`config.mk`:
```
export PLATFORM = asap7
export DESIGN_NAME = mul_unit_pipe
export DESIGN_NICKNAME = d
export VERILOG_FILES = /design/src/rtl/mul_unit_pipe.sv
export SDC_FILE = /design/constraint.sdc
export NUM_CORES = 2
export LEC_CHECK = 0
export BUFFER_PORTS_ARGS = -buffer_cell BUFx4_ASAP7_75t_R
export CAP_MARGIN = 25
export CORE_UTILIZATION = 25
export CORNER = BC
export CTS_CLUSTER_SIZE = 25
export DETAILED_ROUTE_END_ITERATION = 10
export PLACE_DENSITY = 0.47
export SLEW_MARGIN = 20
export SYNTH_ARGS = -nofsm -noshare
export SYNTH_HDL_FRONTEND = slang
export SYNTH_SLANG_ARGS = --single-unit
```
`constraint.sdc`:
```
# times in ps, capacitances in fF
create_clock -name clk -period 1064 [get_ports clk]
set_clock_uncertainty 20 [all_clocks]
set_input_delay 53.2 -clock clk [delete_from_list [all_inputs] [get_ports clk]]
set_output_delay 53.2 -clock clk [all_outputs]
set_load 5 [all_outputs]
```
`src/rtl/mul_unit_pipe.sv`:
```
// -----------------------------------------------------------------------------
// mul_unit_pipe
// Pipelined RV32M multiply unit (MUL/MULH/MULHSU/MULHU) sitting between the
// multiply reservation station and the CDB.
//
// Structure: S0 holds the issued operands, the product is formed from S0,
// optional middle stages carry the selected XLEN result, and a small result
// FIFO buffers completed entries until the CDB grants them. Every stage and
// FIFO slot carries its branch mask and is killed/cleared on branch resolve.
//
// Ports
//   clk, rst          clock, asynchronous active-high reset
//   flush             synchronous kill of everything in flight and buffered
//   iss_*             issue handshake (valid/ready), opcode, operands, tags,
//                     branch dependency mask
//   br_valid/mispred/idx  branch resolution broadcast
//   cdb_valid/grant   result handshake towards the CDB
//   cdb_data, cdb_rob_idx, cdb_rd, cdb_pd  result and its tags
// -----------------------------------------------------------------------------
module mul_unit_pipe #(
    parameter int XLEN      = 32,
    parameter int STAGES    = 2,
    parameter int OUT_DEPTH = 2,
    parameter int ROB_BITS  = 5,
    parameter int PREG_BITS = 6,
    parameter int BRU_N     = 4,
    parameter int BRU_BITS  = $clog2(BRU_N)
) (
    input  logic                 clk,
    input  logic                 rst,
    input  logic                 flush,
    input  logic                 iss_valid,
    output logic                 iss_ready,
    input  logic [1:0]           iss_op,
    input  logic [XLEN-1:0]      iss_a,
    input  logic [XLEN-1:0]      iss_b,
    input  logic [ROB_BITS-1:0]  iss_rob_idx,
    input  logic [4:0]           iss_rd,
    input  logic [PREG_BITS-1:0] iss_pd,
    input  logic [BRU_N-1:0]     iss_br_mask,
    input  logic                 br_valid,
    input  logic                 br_mispred,
    input  logic [BRU_BITS-1:0]  br_idx,
    output logic                 cdb_valid,
    input  logic                 cdb_grant,
    output logic [XLEN-1:0]      cdb_data,
    output logic [ROB_BITS-1:0]  cdb_rob_idx,
    output logic [4:0]           cdb_rd,
    output logic [PREG_BITS-1:0] cdb_pd
);

    localparam int PTR_W = (OUT_DEPTH > 1) ? $clog2(OUT_DEPTH) : 1;
    localparam int CNT_W = $clog2(OUT_DEPTH + 1);

    localparam logic [1:0] OP_MUL    = 2'b00;
    localparam logic [1:0] OP_MULH   = 2'b01;
    localparam logic [1:0] OP_MULHSU = 2'b10;
    localparam logic [1:0] OP_MULHU  = 2'b11;

    // 'live' is the stage valid in the pipeline; in the FIFO a slot that is
    // counted but not live is a dead entry waiting to be popped.
    typedef struct packed {
        logic                 live;
        logic [BRU_N-1:0]     mask;
        logic [ROB_BITS-1:0]  rob_idx;
        logic [4:0]           rd;
        logic [PREG_BITS-1:0] pd;
    } tag_t;

    typedef struct packed {
        tag_t            tag;
        logic [XLEN-1:0] data;
    } res_t;

    // Branch resolve: a mispredict kills dependents, a correct prediction
    // just drops the dependency bit.
    function automatic tag_t br_update(input tag_t t, input logic bv, input logic bm,
                                       input logic [BRU_BITS-1:0] bi);
        tag_t r;
        r = t;
        if (bv && t.mask[bi]) begin
            if (bm) r.live = 1'b0;
            else    r.mask[bi] = 1'b0;
        end
        return r;
    endfunction

    function automatic logic [PTR_W-1:0] ptr_inc(input logic [PTR_W-1:0] p);
        return (p == PTR_W'(OUT_DEPTH - 1)) ? '0 : p + 1'b1;
    endfunction

    // ---------------------------------------------------------------- control
    tag_t             iss_tag;
    tag_t             s0_tag;
    logic [XLEN-1:0]  s0_a;
    logic [XLEN-1:0]  s0_b;
    logic [1:0]       s0_op;
    res_t             s0_res;
    res_t             last_res;
    tag_t             last_tag_upd;

    res_t             fifo_mem [OUT_DEPTH];
    logic [PTR_W-1:0] rd_ptr;
    logic [PTR_W-1:0] wr_ptr;
    logic [CNT_W-1:0] fifo_cnt;
    res_t             head;

    logic head_present, head_kill, fifo_full, pop, push, adv, accept;

    assign head         = fifo_mem[rd_ptr];
    assign head_present = (fifo_cnt != '0);
    assign head_kill    = br_valid & br_mispred & head.tag.mask[br_idx];
    assign cdb_valid    = head_present & head.tag.live & !head_kill & !flush;
    assign pop          = head_present & (!head.tag.live | (cdb_valid & cdb_grant));
    assign fifo_full    = (fifo_cnt == CNT_W'(OUT_DEPTH));
    assign adv          = !fifo_full | pop;
    assign iss_ready    = adv & !rst;
    assign accept       = iss_valid & iss_ready;

    assign cdb_data     = head.data;
    assign cdb_rob_idx  = head.tag.rob_idx;
    assign cdb_rd       = head.tag.rd;
    assign cdb_pd       = head.tag.pd;

    assign iss_tag = '{live: accept, mask: iss_br_mask, rob_idx: iss_rob_idx,
                       rd: iss_rd, pd: iss_pd};

    // -------------------------------------------------------------- multiply
    // A single (XLEN+1)-bit signed multiply covers all four flavours; the
    // extra bit is the sign or zero extension chosen by the opcode.
    logic                   a_signed, b_signed;
    logic signed [XLEN:0]   a_ext, b_ext;
    logic signed [2*XLEN-1:0] prod;
    logic [XLEN-1:0]        s0_result;

    always_comb begin
        // NOTE: every combinational output gets a default first, so no path
        // through the case leaves it unassigned and a latch is inferred.
        a_signed = 1'b0;
        b_signed = 1'b0;
        case (s0_op)
            OP_MUL:    begin a_signed = 1'b0; b_signed = 1'b0; end
            OP_MULH:   begin a_signed = 1'b1; b_signed = 1'b1; end
            OP_MULHSU: begin a_signed = 1'b1; b_signed = 1'b0; end
            OP_MULHU:  begin a_signed = 1'b0; b_signed = 1'b0; end
        endcase
        a_ext     = {a_signed & s0_a[XLEN-1], s0_a};
        b_ext     = {b_signed & s0_b[XLEN-1], s0_b};
        // Low 2*XLEN bits of the product are exact; the top bits are not needed.
        prod      = (2*XLEN)'(a_ext) * (2*XLEN)'(b_ext);
        s0_result = (s0_op == OP_MUL) ? prod[XLEN-1:0] : prod[2*XLEN-1:XLEN];
    end

    assign s0_res = '{tag: s0_tag, data: s0_result};

    // -------------------------------------------------------------------- S0
    always_ff @(posedge clk or posedge rst) begin
        // NOTE: state uses non-blocking assignments so every register samples
        // the pre-edge values regardless of statement order.
        if (rst) begin
            s0_tag <= '0;
            s0_a   <= '0;
            s0_b   <= '0;
            s0_op  <= '0;
        end else if (flush) begin
            s0_tag.live <= 1'b0;
        end else if (adv) begin
            // A killed issue still occupies S0, just as a bubble.
            s0_tag <= br_update(iss_tag, br_valid, br_mispred, br_idx);
            s0_a   <= iss_a;
            s0_b   <= iss_b;
            s0_op  <= iss_op;
        end else begin
            s0_tag <= br_update(s0_tag, br_valid, br_mispred, br_idx);
        end
    end

    // ---------------------------------------------------------- middle stages
    generate
        if (STAGES == 2) begin : g_direct
            assign last_res = s0_res;
        end else begin : g_mid
            res_t mid [STAGES-2];

            always_ff @(posedge clk or posedge rst) begin
                if (rst) begin
                    for (int i = 0; i < STAGES - 2; i++) mid[i] <= '0;
                end else if (flush) begin
                    for (int i = 0; i < STAGES - 2; i++) mid[i].tag.live <= 1'b0;
                end else if (adv) begin
                    mid[0].tag  <= br_update(s0_res.tag, br_valid, br_mispred, br_idx);
                    mid[0].data <= s0_res.data;
                    for (int i = 1; i < STAGES - 2; i++) begin
                        mid[i].tag  <= br_update(mid[i-1].tag, br_valid, br_mispred, br_idx);
                        mid[i].data <= mid[i-1].data;
                    end
                end else begin
                    for (int i = 0; i < STAGES - 2; i++)
                        mid[i].tag <= br_update(mid[i].tag, br_valid, br_mispred, br_idx);
                end
            end

            assign last_res = mid[STAGES-3];
        end
    endgenerate

    // ------------------------------------------------------------ result FIFO
    // Dead entries leaving the last stage are simply dropped, not pushed.
    assign last_tag_upd = br_update(last_res.tag, br_valid, br_mispred, br_idx);
    assign push         = adv & last_tag_upd.live & !flush;

    always_ff @(posedge clk or posedge rst) begin
        if (rst) begin
            // NOTE: the FIFO storage is reset too: it is only a few flops and
            // it keeps the cdb_* outputs at zero coming out of reset.
            for (int i = 0; i < OUT_DEPTH; i++) fifo_mem[i] <= '0;
            rd_ptr   <= '0;
            wr_ptr   <= '0;
            fifo_cnt <= '0;
        end else if (flush) begin
            rd_ptr   <= '0;
            wr_ptr   <= '0;
            fifo_cnt <= '0;
        end else begin
            for (int i = 0; i < OUT_DEPTH; i++)
                fifo_mem[i].tag <= br_update(fifo_mem[i].tag, br_valid, br_mispred, br_idx);
            if (push) begin
                fifo_mem[wr_ptr].tag  <= last_tag_upd;
                fifo_mem[wr_ptr].data <= last_res.data;
                wr_ptr                <= ptr_inc(wr_ptr);
            end
            if (pop) rd_ptr <= ptr_inc(rd_ptr);
            case ({push, pop})
                2'b10:   fifo_cnt <= fifo_cnt + 1'b1;
                2'b01:   fifo_cnt <= fifo_cnt - 1'b1;
                default: fifo_cnt <= fifo_cnt;
            endcase
        end
    end

endmodule

```
`asap7_excerpts/config.mk`:
```
# Excerpt of asap7/config.mk
# The design's config.mk overrides what is set with ?=.
export DONT_USE_CELLS          = *x1p*_ASAP7* *xp*_ASAP7*
export DONT_USE_CELLS          += SDF* ICG*
export PLACE_DENSITY ?= 0.60
export MIN_ROUTING_LAYER       ?= M2
export MIN_CLK_ROUTING_LAYER   ?= M4
export MAX_ROUTING_LAYER       ?= M7
```
`asap7_excerpts/tech.lef`:
```
# Excerpt of asap7/lef/asap7_tech_1x_201209.lef
LAYER M1
  TYPE ROUTING ;
  DIRECTION VERTICAL ;
  PITCH 0.036 ;
  WIDTH 0.018 ;
END M1
LAYER M2
  TYPE ROUTING ;
  DIRECTION HORIZONTAL ;
  WIDTH 0.018 ;
  PITCH 0.045 0.036 ;
END M2
LAYER M3
  TYPE ROUTING ;
  DIRECTION VERTICAL ;
  PITCH 0.036 ;
  WIDTH 0.018 ;
END M3
LAYER M4
  TYPE ROUTING ;
  DIRECTION HORIZONTAL ;
  PITCH 0.048 ;
  WIDTH 0.024 ;
END M4
LAYER M5
  TYPE ROUTING ;
  DIRECTION VERTICAL ;
  PITCH 0.048 ;
  WIDTH 0.024 ;
END M5
LAYER M6
  TYPE ROUTING ;
  DIRECTION HORIZONTAL ;
  PITCH 0.064 ;
  WIDTH 0.032 ;
END M6
LAYER M7
  TYPE ROUTING ;
  DIRECTION VERTICAL ;
  PITCH 0.064 ;
  WIDTH 0.032 ;
  TYPE ROUTING ;
  DIRECTION VERTICAL ;
END M7
# Excerpt of asap7/lef/asap7sc7p5t_28_R_1x_220121a.lef
SITE asap7sc7p5t
  CLASS CORE ;
  SIZE 0.054 BY 0.270 ;
END asap7sc7p5t
```
`asap7_excerpts/setRC.tcl`:
```
# Excerpt of asap7/setRC.tcl
# Resistance in kohm and capacitance in fF, per um of wire. Final timing uses extracted values instead.
set_layer_rc -layer M2 -resistance 4.62311E-02 -capacitance 1.84542E-01
set_layer_rc -layer M3 -resistance 3.63251E-02 -capacitance 1.53955E-01
set_layer_rc -layer M4 -resistance 2.03083E-02 -capacitance 1.89434E-01
set_layer_rc -layer M5 -resistance 1.93005E-02 -capacitance 1.71593E-01
set_layer_rc -layer M6 -resistance 1.18619E-02 -capacitance 1.76146E-01
set_layer_rc -layer M7 -resistance 1.25311E-02 -capacitance 1.47030E-01
set_wire_rc -signal -resistance 3.23151E-02 -capacitance 1.73323E-01
set_wire_rc -clock -resistance 5.13971E-02 -capacitance 1.44549E-01
```
`asap7_excerpts/cells.lib`:
```
/* An excerpt, not the whole library; the values are those that the flow read. Cells: for some kinds
   of gate, the type with the most instances after synthesis. It also covers part of the worst setup
   path after layout. Some of that path's arcs have their delay table, with only the index points
   near the path's slews and loads. Units and nominal conditions, the same in each file, are given
   once. Other cells, attributes and tables are omitted. */
/* asap7/lib/NLDM/asap7sc7p5t_INVBUF_RVT_FF_nldm_220122.lib.gz */
library (asap7sc7p5t_INVBUF_RVT_FF_nldm_211120) {
  delay_model : table_lookup;
  capacitive_load_unit (1,ff);
  leakage_power_unit : "1pW";
  time_unit : "1ps";
  voltage_unit : "1V";
  nom_temperature : 0;
  nom_voltage : 0.77;
  operating_conditions (PVT_0P77V_0C) {
    process : 1;
    temperature : 0;
    voltage : 0.77;
  }
  cell (INVx1_ASAP7_75t_R) {
    area : 0.04374;
    leakage_power () {
      value : 32.6162;
    }
    pin (Y) {
      direction : output;
      function : "!A";
      max_capacitance : 46.08;
    }
    pin (A) {
      direction : input;
      capacitance : 0.683716;
    }
  }
}
/* asap7/lib/NLDM/asap7sc7p5t_OA_RVT_FF_nldm_211120.lib.gz */
library (asap7sc7p5t_OA_RVT_FF_nldm_211120) {
  lu_table_template (delay_template_7x7_x1) {
    variable_1 : input_net_transition;
    variable_2 : total_output_net_capacitance;
  }
  cell (OAI21x1_ASAP7_75t_R) {
    area : 0.11664;
    pin (Y) {
      direction : output;
      function : "(!A1 * !A2) + (!B)";
      max_capacitance : 46.08;
      timing () {
        related_pin : "A1";
        timing_sense : negative_unate;
        timing_type : combinational;
        cell_rise (delay_template_7x7_x1) {
          index_1 ("10, 20");
          index_2 ("0.72, 1.44");
          values ( \
            "9.12952, 11.0154", \
            "11.6419, 13.9745" \
          );
        }
      }
    }
    pin (A1) {
      direction : input;
      capacitance : 1.23921;
    }
    pin (A2) {
      direction : input;
      capacitance : 1.07892;
    }
    pin (B) {
      direction : input;
      capacitance : 1.37889;
    }
  }
}
/* asap7/lib/NLDM/asap7sc7p5t_SIMPLE_RVT_FF_nldm_211120.lib.gz */
library (asap7sc7p5t_SIMPLE_RVT_FF_nldm_250407) {
  lu_table_template (delay_template_7x7) {
    variable_1 : input_net_transition;
    variable_2 : total_output_net_capacitance;
  }
  cell (AND2x2_ASAP7_75t_R) {
    area : 0.08748;
    pin (Y) {
      direction : output;
      function : "(A * B)";
      max_capacitance : 92.16;
      timing () {
        related_pin : "B";
        timing_sense : positive_unate;
        timing_type : combinational;
        cell_rise (delay_template_7x7) {
          index_1 ("10, 20");
          index_2 ("2.88, 5.76");
          values ( \
            "18.5079, 22.8394", \
            "21.1732, 25.5252" \
          );
        }
      }
    }
    pin (A) {
      direction : input;
      capacitance : 0.565527;
    }
    pin (B) {
      direction : input;
      capacitance : 0.577011;
    }
  }
  cell (FAx1_ASAP7_75t_R) {
    area : 0.20412;
    cell_leakage_power : 145.43;
    leakage_power () {
      value : 145.43;
    }
    pin (CON) {
      direction : output;
      function : "(!A * !B) + (!A * !CI) + (!B * !CI)";
      max_capacitance : 46.08;
    }
    pin (SN) {
      direction : output;
      function : "(A * B * !CI) + (A * !B * CI) + (!A * B * CI) + (!A * !B * !CI)";
      max_capacitance : 46.08;
    }
    pin (A) {
      direction : input;
      capacitance : 2.04328;
    }
    pin (B) {
      direction : input;
      capacitance : 2.24198;
    }
    pin (CI) {
      direction : input;
      capacitance : 1.65129;
    }
  }
  cell (NOR2x1_ASAP7_75t_R) {
    area : 0.08748;
    cell_leakage_power : 45.8729;
    leakage_power () {
      value : 45.8729;
    }
    pin (Y) {
      direction : output;
      function : "(!A * !B)";
      max_capacitance : 46.08;
      timing () {
        related_pin : "B";
        timing_sense : negative_unate;
        timing_type : combinational;
        cell_rise (delay_template_7x7) {
          index_1 ("5, 10, 20, 40, 80");
          index_2 ("0.72, 1.44, 2.88, 5.76, 11.52");
          values ( \
            "5.97304, 7.93538, 11.7201, 19.1487, 33.8854", \
            "7.35075, 9.4301, 13.2457, 20.7021, 35.4657", \
            "9.11875, 11.9025, 16.3684, 23.8618, 38.6546", \
            "11.4874, 15.1058, 20.9371, 30.0901, 45.1159", \
            "14.5919, 19.3293, 27.0275, 39.0425, 57.5385" \
          );
        }
      }
    }
    pin (A) {
      direction : input;
      capacitance : 1.08944;
    }
    pin (B) {
      direction : input;
      capacitance : 1.10419;
    }
  }
  cell (XNOR2x2_ASAP7_75t_R) {
    area : 0.16038;
    pin (Y) {
      direction : output;
      function : "(A * B) + (!A * !B)";
      max_capacitance : 92.16;
      timing () {
        related_pin : "B";
        timing_sense : non_unate;
        timing_type : combinational;
        cell_rise (delay_template_7x7) {
          index_1 ("10, 20");
          index_2 ("2.88, 5.76");
          values ( \
            "24.0141, 28.081", \
            "26.647, 30.717" \
          );
        }
      }
    }
    pin (A) {
      direction : input;
      capacitance : 1.08224;
    }
    pin (B) {
      direction : input;
      capacitance : 1.01434;
    }
  }
}
/* asap7/lib/NLDM/asap7sc7p5t_SEQ_RVT_FF_nldm_220123.lib */
library (asap7sc7p5t_SEQ_RVT_FF_nldm_220123) {
  lu_table_template (delay_template_7x7) {
    variable_1 : input_net_transition;
    variable_2 : total_output_net_capacitance;
  }
  cell (DFFASRHQNx1_ASAP7_75t_R) {
    area : 0.37908;
    pin (QN) {
      direction : output;
      function : "IQN";
      max_capacitance : 46.08;
      timing () {
        related_pin : "CLK";
        timing_sense : non_unate;
        timing_type : rising_edge;
        cell_rise (delay_template_7x7) {
          index_1 ("10, 20, 40");
          index_2 ("2.88, 5.76, 11.52");
          values ( \
            "47.8334, 57.5094, 74.0094", \
            "50.5411, 60.2201, 76.7139", \
            "54.4694, 64.1477, 80.6348" \
          );
        }
      }
    }
    pin (CLK) {
      direction : input;
      capacitance : 0.503152;
    }
    pin (D) {
      direction : input;
      capacitance : 0.623429;
    }
    pin (RESETN) {
      direction : input;
      capacitance : 0.802909;
    }
    pin (SETN) {
      direction : input;
      capacitance : 1.16446;
    }
    ff (IQN,IQNN) {
      clear : "!SETN";
      clocked_on : "CLK";
      next_state : "!D";
      preset : "!RESETN";
    }
  }
}
```
# ---- Cells and area after synthesis, for the excerpt's cell types
# lib_cell count area_um2
set synth_cell_usage {}
lappend synth_cell_usage {INVx1 1954 85.468}
lappend synth_cell_usage {NOR2x1 1131 98.940}
lappend synth_cell_usage {FAx1 1031 210.448}
lappend synth_cell_usage {XNOR2x2 198 31.755}
lappend synth_cell_usage {DFFASRHQNx1 197 74.679}
lappend synth_cell_usage {AND2x2 178 15.571}
lappend synth_cell_usage {OAI21x1 49 5.715}
lappend synth_cell_usage {{types not in the excerpt (41)} 1728 173.619}
lappend synth_cell_usage {total 6466 696.195}

# ---- Cell delays on the worst setup path of the routed design
# Extracted parasitics: loads include the wires, and delays are computed at the effective capacitance, not at the whole load.
dict set report layout_launch {
  kind {reg-to-reg}
  launch_clk_at_ps 59.7
}
# lib_cell pins edge_in_out input_wire_delay_ps input_transition_ps output_load_fF arc_delay_ps out_arrival_ps
set layout_arcs {}
lappend layout_arcs {DFFASRHQNx1 CLK->QN rise->rise 0.0 14.2 9.52 69.1 128.8}
lappend layout_arcs {XNOR2x2 A->Y rise->fall 0.5 67.7 26.03 53.7 183.0}
lappend layout_arcs {OR2x2 B->Y fall->fall 11.3 86.2 16.64 47.3 241.6}
lappend layout_arcs {NOR2x1 B->Y fall->rise 6.6 56.3 4.56 29.3 277.5}
lappend layout_arcs {FAx1 A->CON rise->fall 0.3 41.3 3.97 31.7 309.5}
lappend layout_arcs {INVx1 A->Y fall->rise 0.3 48.6 1.81 18.2 328.0}
lappend layout_arcs {XNOR2x2 A->Y rise->fall 0.1 22.6 4.46 33.4 361.5}
lappend layout_arcs {XNOR2x2 B->Y fall->rise 0.3 16.8 4.31 27.7 389.4}
lappend layout_arcs {NOR2x1 B->Y rise->fall 0.3 18.4 2.08 12.8 402.5}
lappend layout_arcs {AND2x2 B->Y fall->fall 0.1 20.2 1.87 19.4 422.1}
lappend layout_arcs {NOR2x1 B->Y fall->rise 0.1 9.1 1.10 8.2 430.3}
lappend layout_arcs {XNOR2x2 B->Y rise->fall 0.1 10.6 6.35 32.4 462.8}
lappend layout_arcs {{[7 not listed]} n/a n/a n/a n/a n/a n/a n/a}
lappend layout_arcs {INVx1 A->Y fall->rise 0.1 20.4 2.08 13.6 720.3}
lappend layout_arcs {FAx1 A->SN rise->fall 0.1 17.6 4.11 71.2 791.7}
lappend layout_arcs {XOR2x2 B->Y fall->rise 0.5 84.4 2.63 41.8 834.0}
lappend layout_arcs {AND2x2 A->Y rise->rise 0.2 13.8 2.48 18.0 852.2}
lappend layout_arcs {AND2x2 B->Y rise->rise 0.2 11.7 4.53 21.2 873.7}
lappend layout_arcs {AND3x1 C->Y rise->rise 0.4 18.0 0.74 18.8 892.9}
lappend layout_arcs {INVx1 A->Y rise->fall 0.1 9.3 0.74 5.8 898.8}
lappend layout_arcs {AND3x1 C->Y fall->fall 0.1 6.4 0.81 12.1 910.9}
lappend layout_arcs {OA21x2 B->Y fall->fall 0.1 6.5 3.42 15.6 926.6}
lappend layout_arcs {OR4x1 B->Y fall->fall 0.6 13.6 0.84 25.9 953.0}
lappend layout_arcs {OA21x2 B->Y fall->fall 0.1 12.6 2.47 16.4 969.5}
lappend layout_arcs {OAI21x1 A1->Y fall->rise 0.2 10.8 0.72 9.3 979.1}
dict set report layout_path_end {
  t_arrival_ps 979.1
  required_time_ps 1081.7
  slack_ps 102.6
}

==> summary by stage <==
Logic synthesis
The async set-or-reset flop fraction in the synthesized netlist is 1.00. By count the netlist is led by INVx1 (1954), NOR2x1 (1131), FAx1 (1031). The sequential cell area fraction in the yosys report is 0.107. The area share of the largest cell type after synthesis is 0.302. The number of distinct library cells after synthesis is 48. The most used flip-flop cell after synthesis is DFFASRHQNx1. The average instance in the mapped netlist occupies roughly 0.11 µm². After technology mapping, the gate count stands at about 6500. The most common cell in the synthesized netlist is INVx1. Counting flops and latches in the post-synthesis netlist gives between 150 and 200. For this run, the number of Yosys warnings is 1. The biggest area contributor in the post-synthesis netlist is FAx1. The total standard cell area after synthesis is between 600 and 700 µm². Yosys attributes the largest share of cell area to FAx1 (30%), NOR2x1 (14%), INVx1 (12%), DFFASRHQNx1 (11%), XNOR2x2 (4.6%).

Clock network
After clock tree synthesis, the setup repair step added 0 buffers. The total clock sinks is 197. The H-tree was split into 4 levels. The maximum buffer depth of the clock tree is 2. The number of CTS-inserted buffers is 17. The clock latency on the worst-skew pair is approximately 67 ps. The tree is rooted in a BUFx16f. TritonCTS built the clock tree. Clock-pin slew was measured on the worst setup and hold paths at 15 ps.

Layout
From synthesis to final layout, the design area changed by 8.05%. After filler insertion, the fill cell instance count of the layout stands at between 10000 and 15000. The sequential standard cell area is around 75 µm². The area taken by multi-input logic gates is 510 µm². The proportion of layout cells with a drive suffix above 1 is 0.223.

For this run, the post-layout net count is between 7000 and 8000. The number of antenna diodes in the final layout is 0.

Route
For this block, the via count after detailed routing is 48680. The wire length per cell is roughly 2.5 µm. The first routing iteration left between 1000 and 1500 violations. The average vias per placed instance is around 6.6.

The count of unresolved DRC violations after routing is 0. The detail route stage leaves a number of antenna-violating nets equal to 0. Before antenna repair, the detailed router went through 4 iterations.

The routed wire length is 18300 µm.

STA
The pin slew with the least headroom to its limit is ~240 ps. The normalized max-slew margin is 0.247. The final hold violation count is 0. The final setup TNS is 0 ps. Setup repair after global routing left no endpoint under its margin.

The portion of the clock cycle consumed by the worst path in the final layout is 0.904. The routed design could run at a clock period as short as 961 ps. The final-report max-slew violation count is 0.

For this run, the top clock speed supported by timing is between 1000 and 1500 MHz. Setup violations remaining at the end of the flow were counted as 0.

Floorplanning
The starting density of the core is 0.251. The overall die height is 54.8 µm. The row count is around 200. The number of ports placed on the die boundary is around 150. The floorplan step defined a core boundary enclosing 2770 µm².

The die covers between 2000 and 3000 µm². The overall die width is ~55 µm.

Critical path
The required time at the endpoint of the critical path is 1082 ps. The stage delay of the slowest cell on the critical path is a little under 80 ps. The startpoint-to-endpoint class of the critical path is reg2reg. The data arrival at the endpoint of the critical path is between 900 and 1000 ps.

The cell type of the slowest stage on the worst timing path is INVx1. The largest fanout on the critical path is 26. STA classifies the critical path startpoint as a register.

The number of cells on the worst reg-to-reg path is 29. The cell seen most often among critical-path stages is INVx1. The endpoint kind of the worst setup timing path is a register.

Flow run
The tool flagged a number of max-cap violations equal to 0.

Place
During placement, the flow inserted port buffers numbering 144. The placer congestion estimate is 0.591. The HPWL after detailed placement is 15500 µm.

GRT
The maximum number of pins on one net before global-route repair is 71. After global routing the overflow that remains totals 0. The via count of the first global-routing pass is between 40000 and 50000. In the global route stage, overall resource usage came out at 0.0743. The first global-routing pass estimated approximately 28000 µm of wire.

Hold path
The worst hold path depth is 3. In this run the worst hold path is classified as in2reg.

Outcome
The run finished with clean final reports.
## kinds of logic after synthesis
group           Yosys count  share of synthesized area
buf+inv                2306                      0.160
xor+xnor                371                     0.0856
compound gates          644                     0.0975
other cells               1                  0.0000628
simple gates           1827                      0.231
flops                   197                      0.107
fa+ha+maj              1120                      0.319
## through the flow
stage                util  hold slack, ps  cells  area, µm²  setup slack, ps
global route        0.271            1.09   7414        752             68.9
detailed placement  0.262            18.3   7195        727              120
CTS                 0.271           0.133   7414        752              113
floorplan               -            16.7   6662        705              188
global placement    0.261            18.1   7190        725              127
finish              0.271            4.04   7414        752              103
## layout make-up
cell class / instances / area share
clock buffer: 19 / 0.0101
clock inverter: 13 / 0.00556
inverter: 1955 / 0.114
multi-input combinational: 3962 / 0.678
sequential: 197 / 0.0993
tap: 587 / 0.0228
tie: 197 / 0.0115
timing repair buffer: 484 / 0.0586
## final timing paths
check | startpoint | endpoint | slack (ps)
min in group asynchronous | rst | fifo_mem[47] | 16
worst min register to register | fifo_mem[97] | fifo_mem[97] | 19
worst max-delay path | s0_op[1] | fifo_mem[29] | 103
worst max register to register | s0_op[1] | fifo_mem[29] | 103
max in group asynchronous | rst | s0_a[22] | 832
worst min-delay path | iss_b[18] | s0_b[18] | 4
## worst max-delay path, delay by kind of cell (launching register included)
family                   cells  cell delay, ps
flip-flops                   1              69
AND/OR/NAND/NOR             10             213
XOR/XNOR                     5             189
buffers and inverters        6             147
AO/OA/AOI/OAI                3              41
adder cells (fa/ha/maj)      5             232
## cell usage in the layout (no fill, tap or decap), types with 7 or more instances in the layout
cell type | netlist | routed
AND2x2 | 178 | 178
AND3x1 | 98 | 97
AND4x1 | 9 | 9
AO21x1 | 202 | 202
AO221x1 | 7 | 7
AO32x1 | 24 | 24
AO33x2 | 7 | 7
AOI21x1 | 109 | 109
BUFx2 | 348 | 188
BUFx24 | 0 | 16
BUFx3 | 2 | 127
BUFx4 | 0 | 144
BUFx6f | 1 | 21
DFFASRHQNx1 | 197 | 197
FAx1 | 1031 | 1031
INVx1 | 1954 | 1952
MAJx2 | 89 | 89
NAND2x1 | 192 | 192
NOR2x1 | 1131 | 1130
OA211x2 | 23 | 23
OA21x2 | 196 | 196
OAI21x1 | 49 | 49
OR2x2 | 125 | 124
OR3x1 | 73 | 73
OR4x1 | 8 | 8
TIEHIx1 | 1 | 197
XNOR2x2 | 198 | 198
XOR2x2 | 166 | 166
## state kept, by name (all words and copies together) (netlist names)
register / count
last_res: 21
fifo_mem: 106
fifo_cnt: 2
s0_b: 32
s0_a: 32
wr_ptr: 1
rd_ptr: 1
s0_op: 2
## routing by layer
layer / routed length, µm / global-route usage / up-vias
M4: 1340 / 0.0158 / 140
M6: 0 / 0 / 0
M5: 296 / 0.00905 / 0
M7: 0 / 0 / -
M2: 7090 / 0.176 / 29616
M3: 9530 / 0.158 / 2293
M1: - / - / 16631
## repair_timing
action	CTS	global route
endpoints found under the hold margin	119	0
resized for setup	0	0
hold buffers	187	0
Power is not shown: default switching activity piles up to over one toggle a cycle in this logic, so the estimate is an artifact.
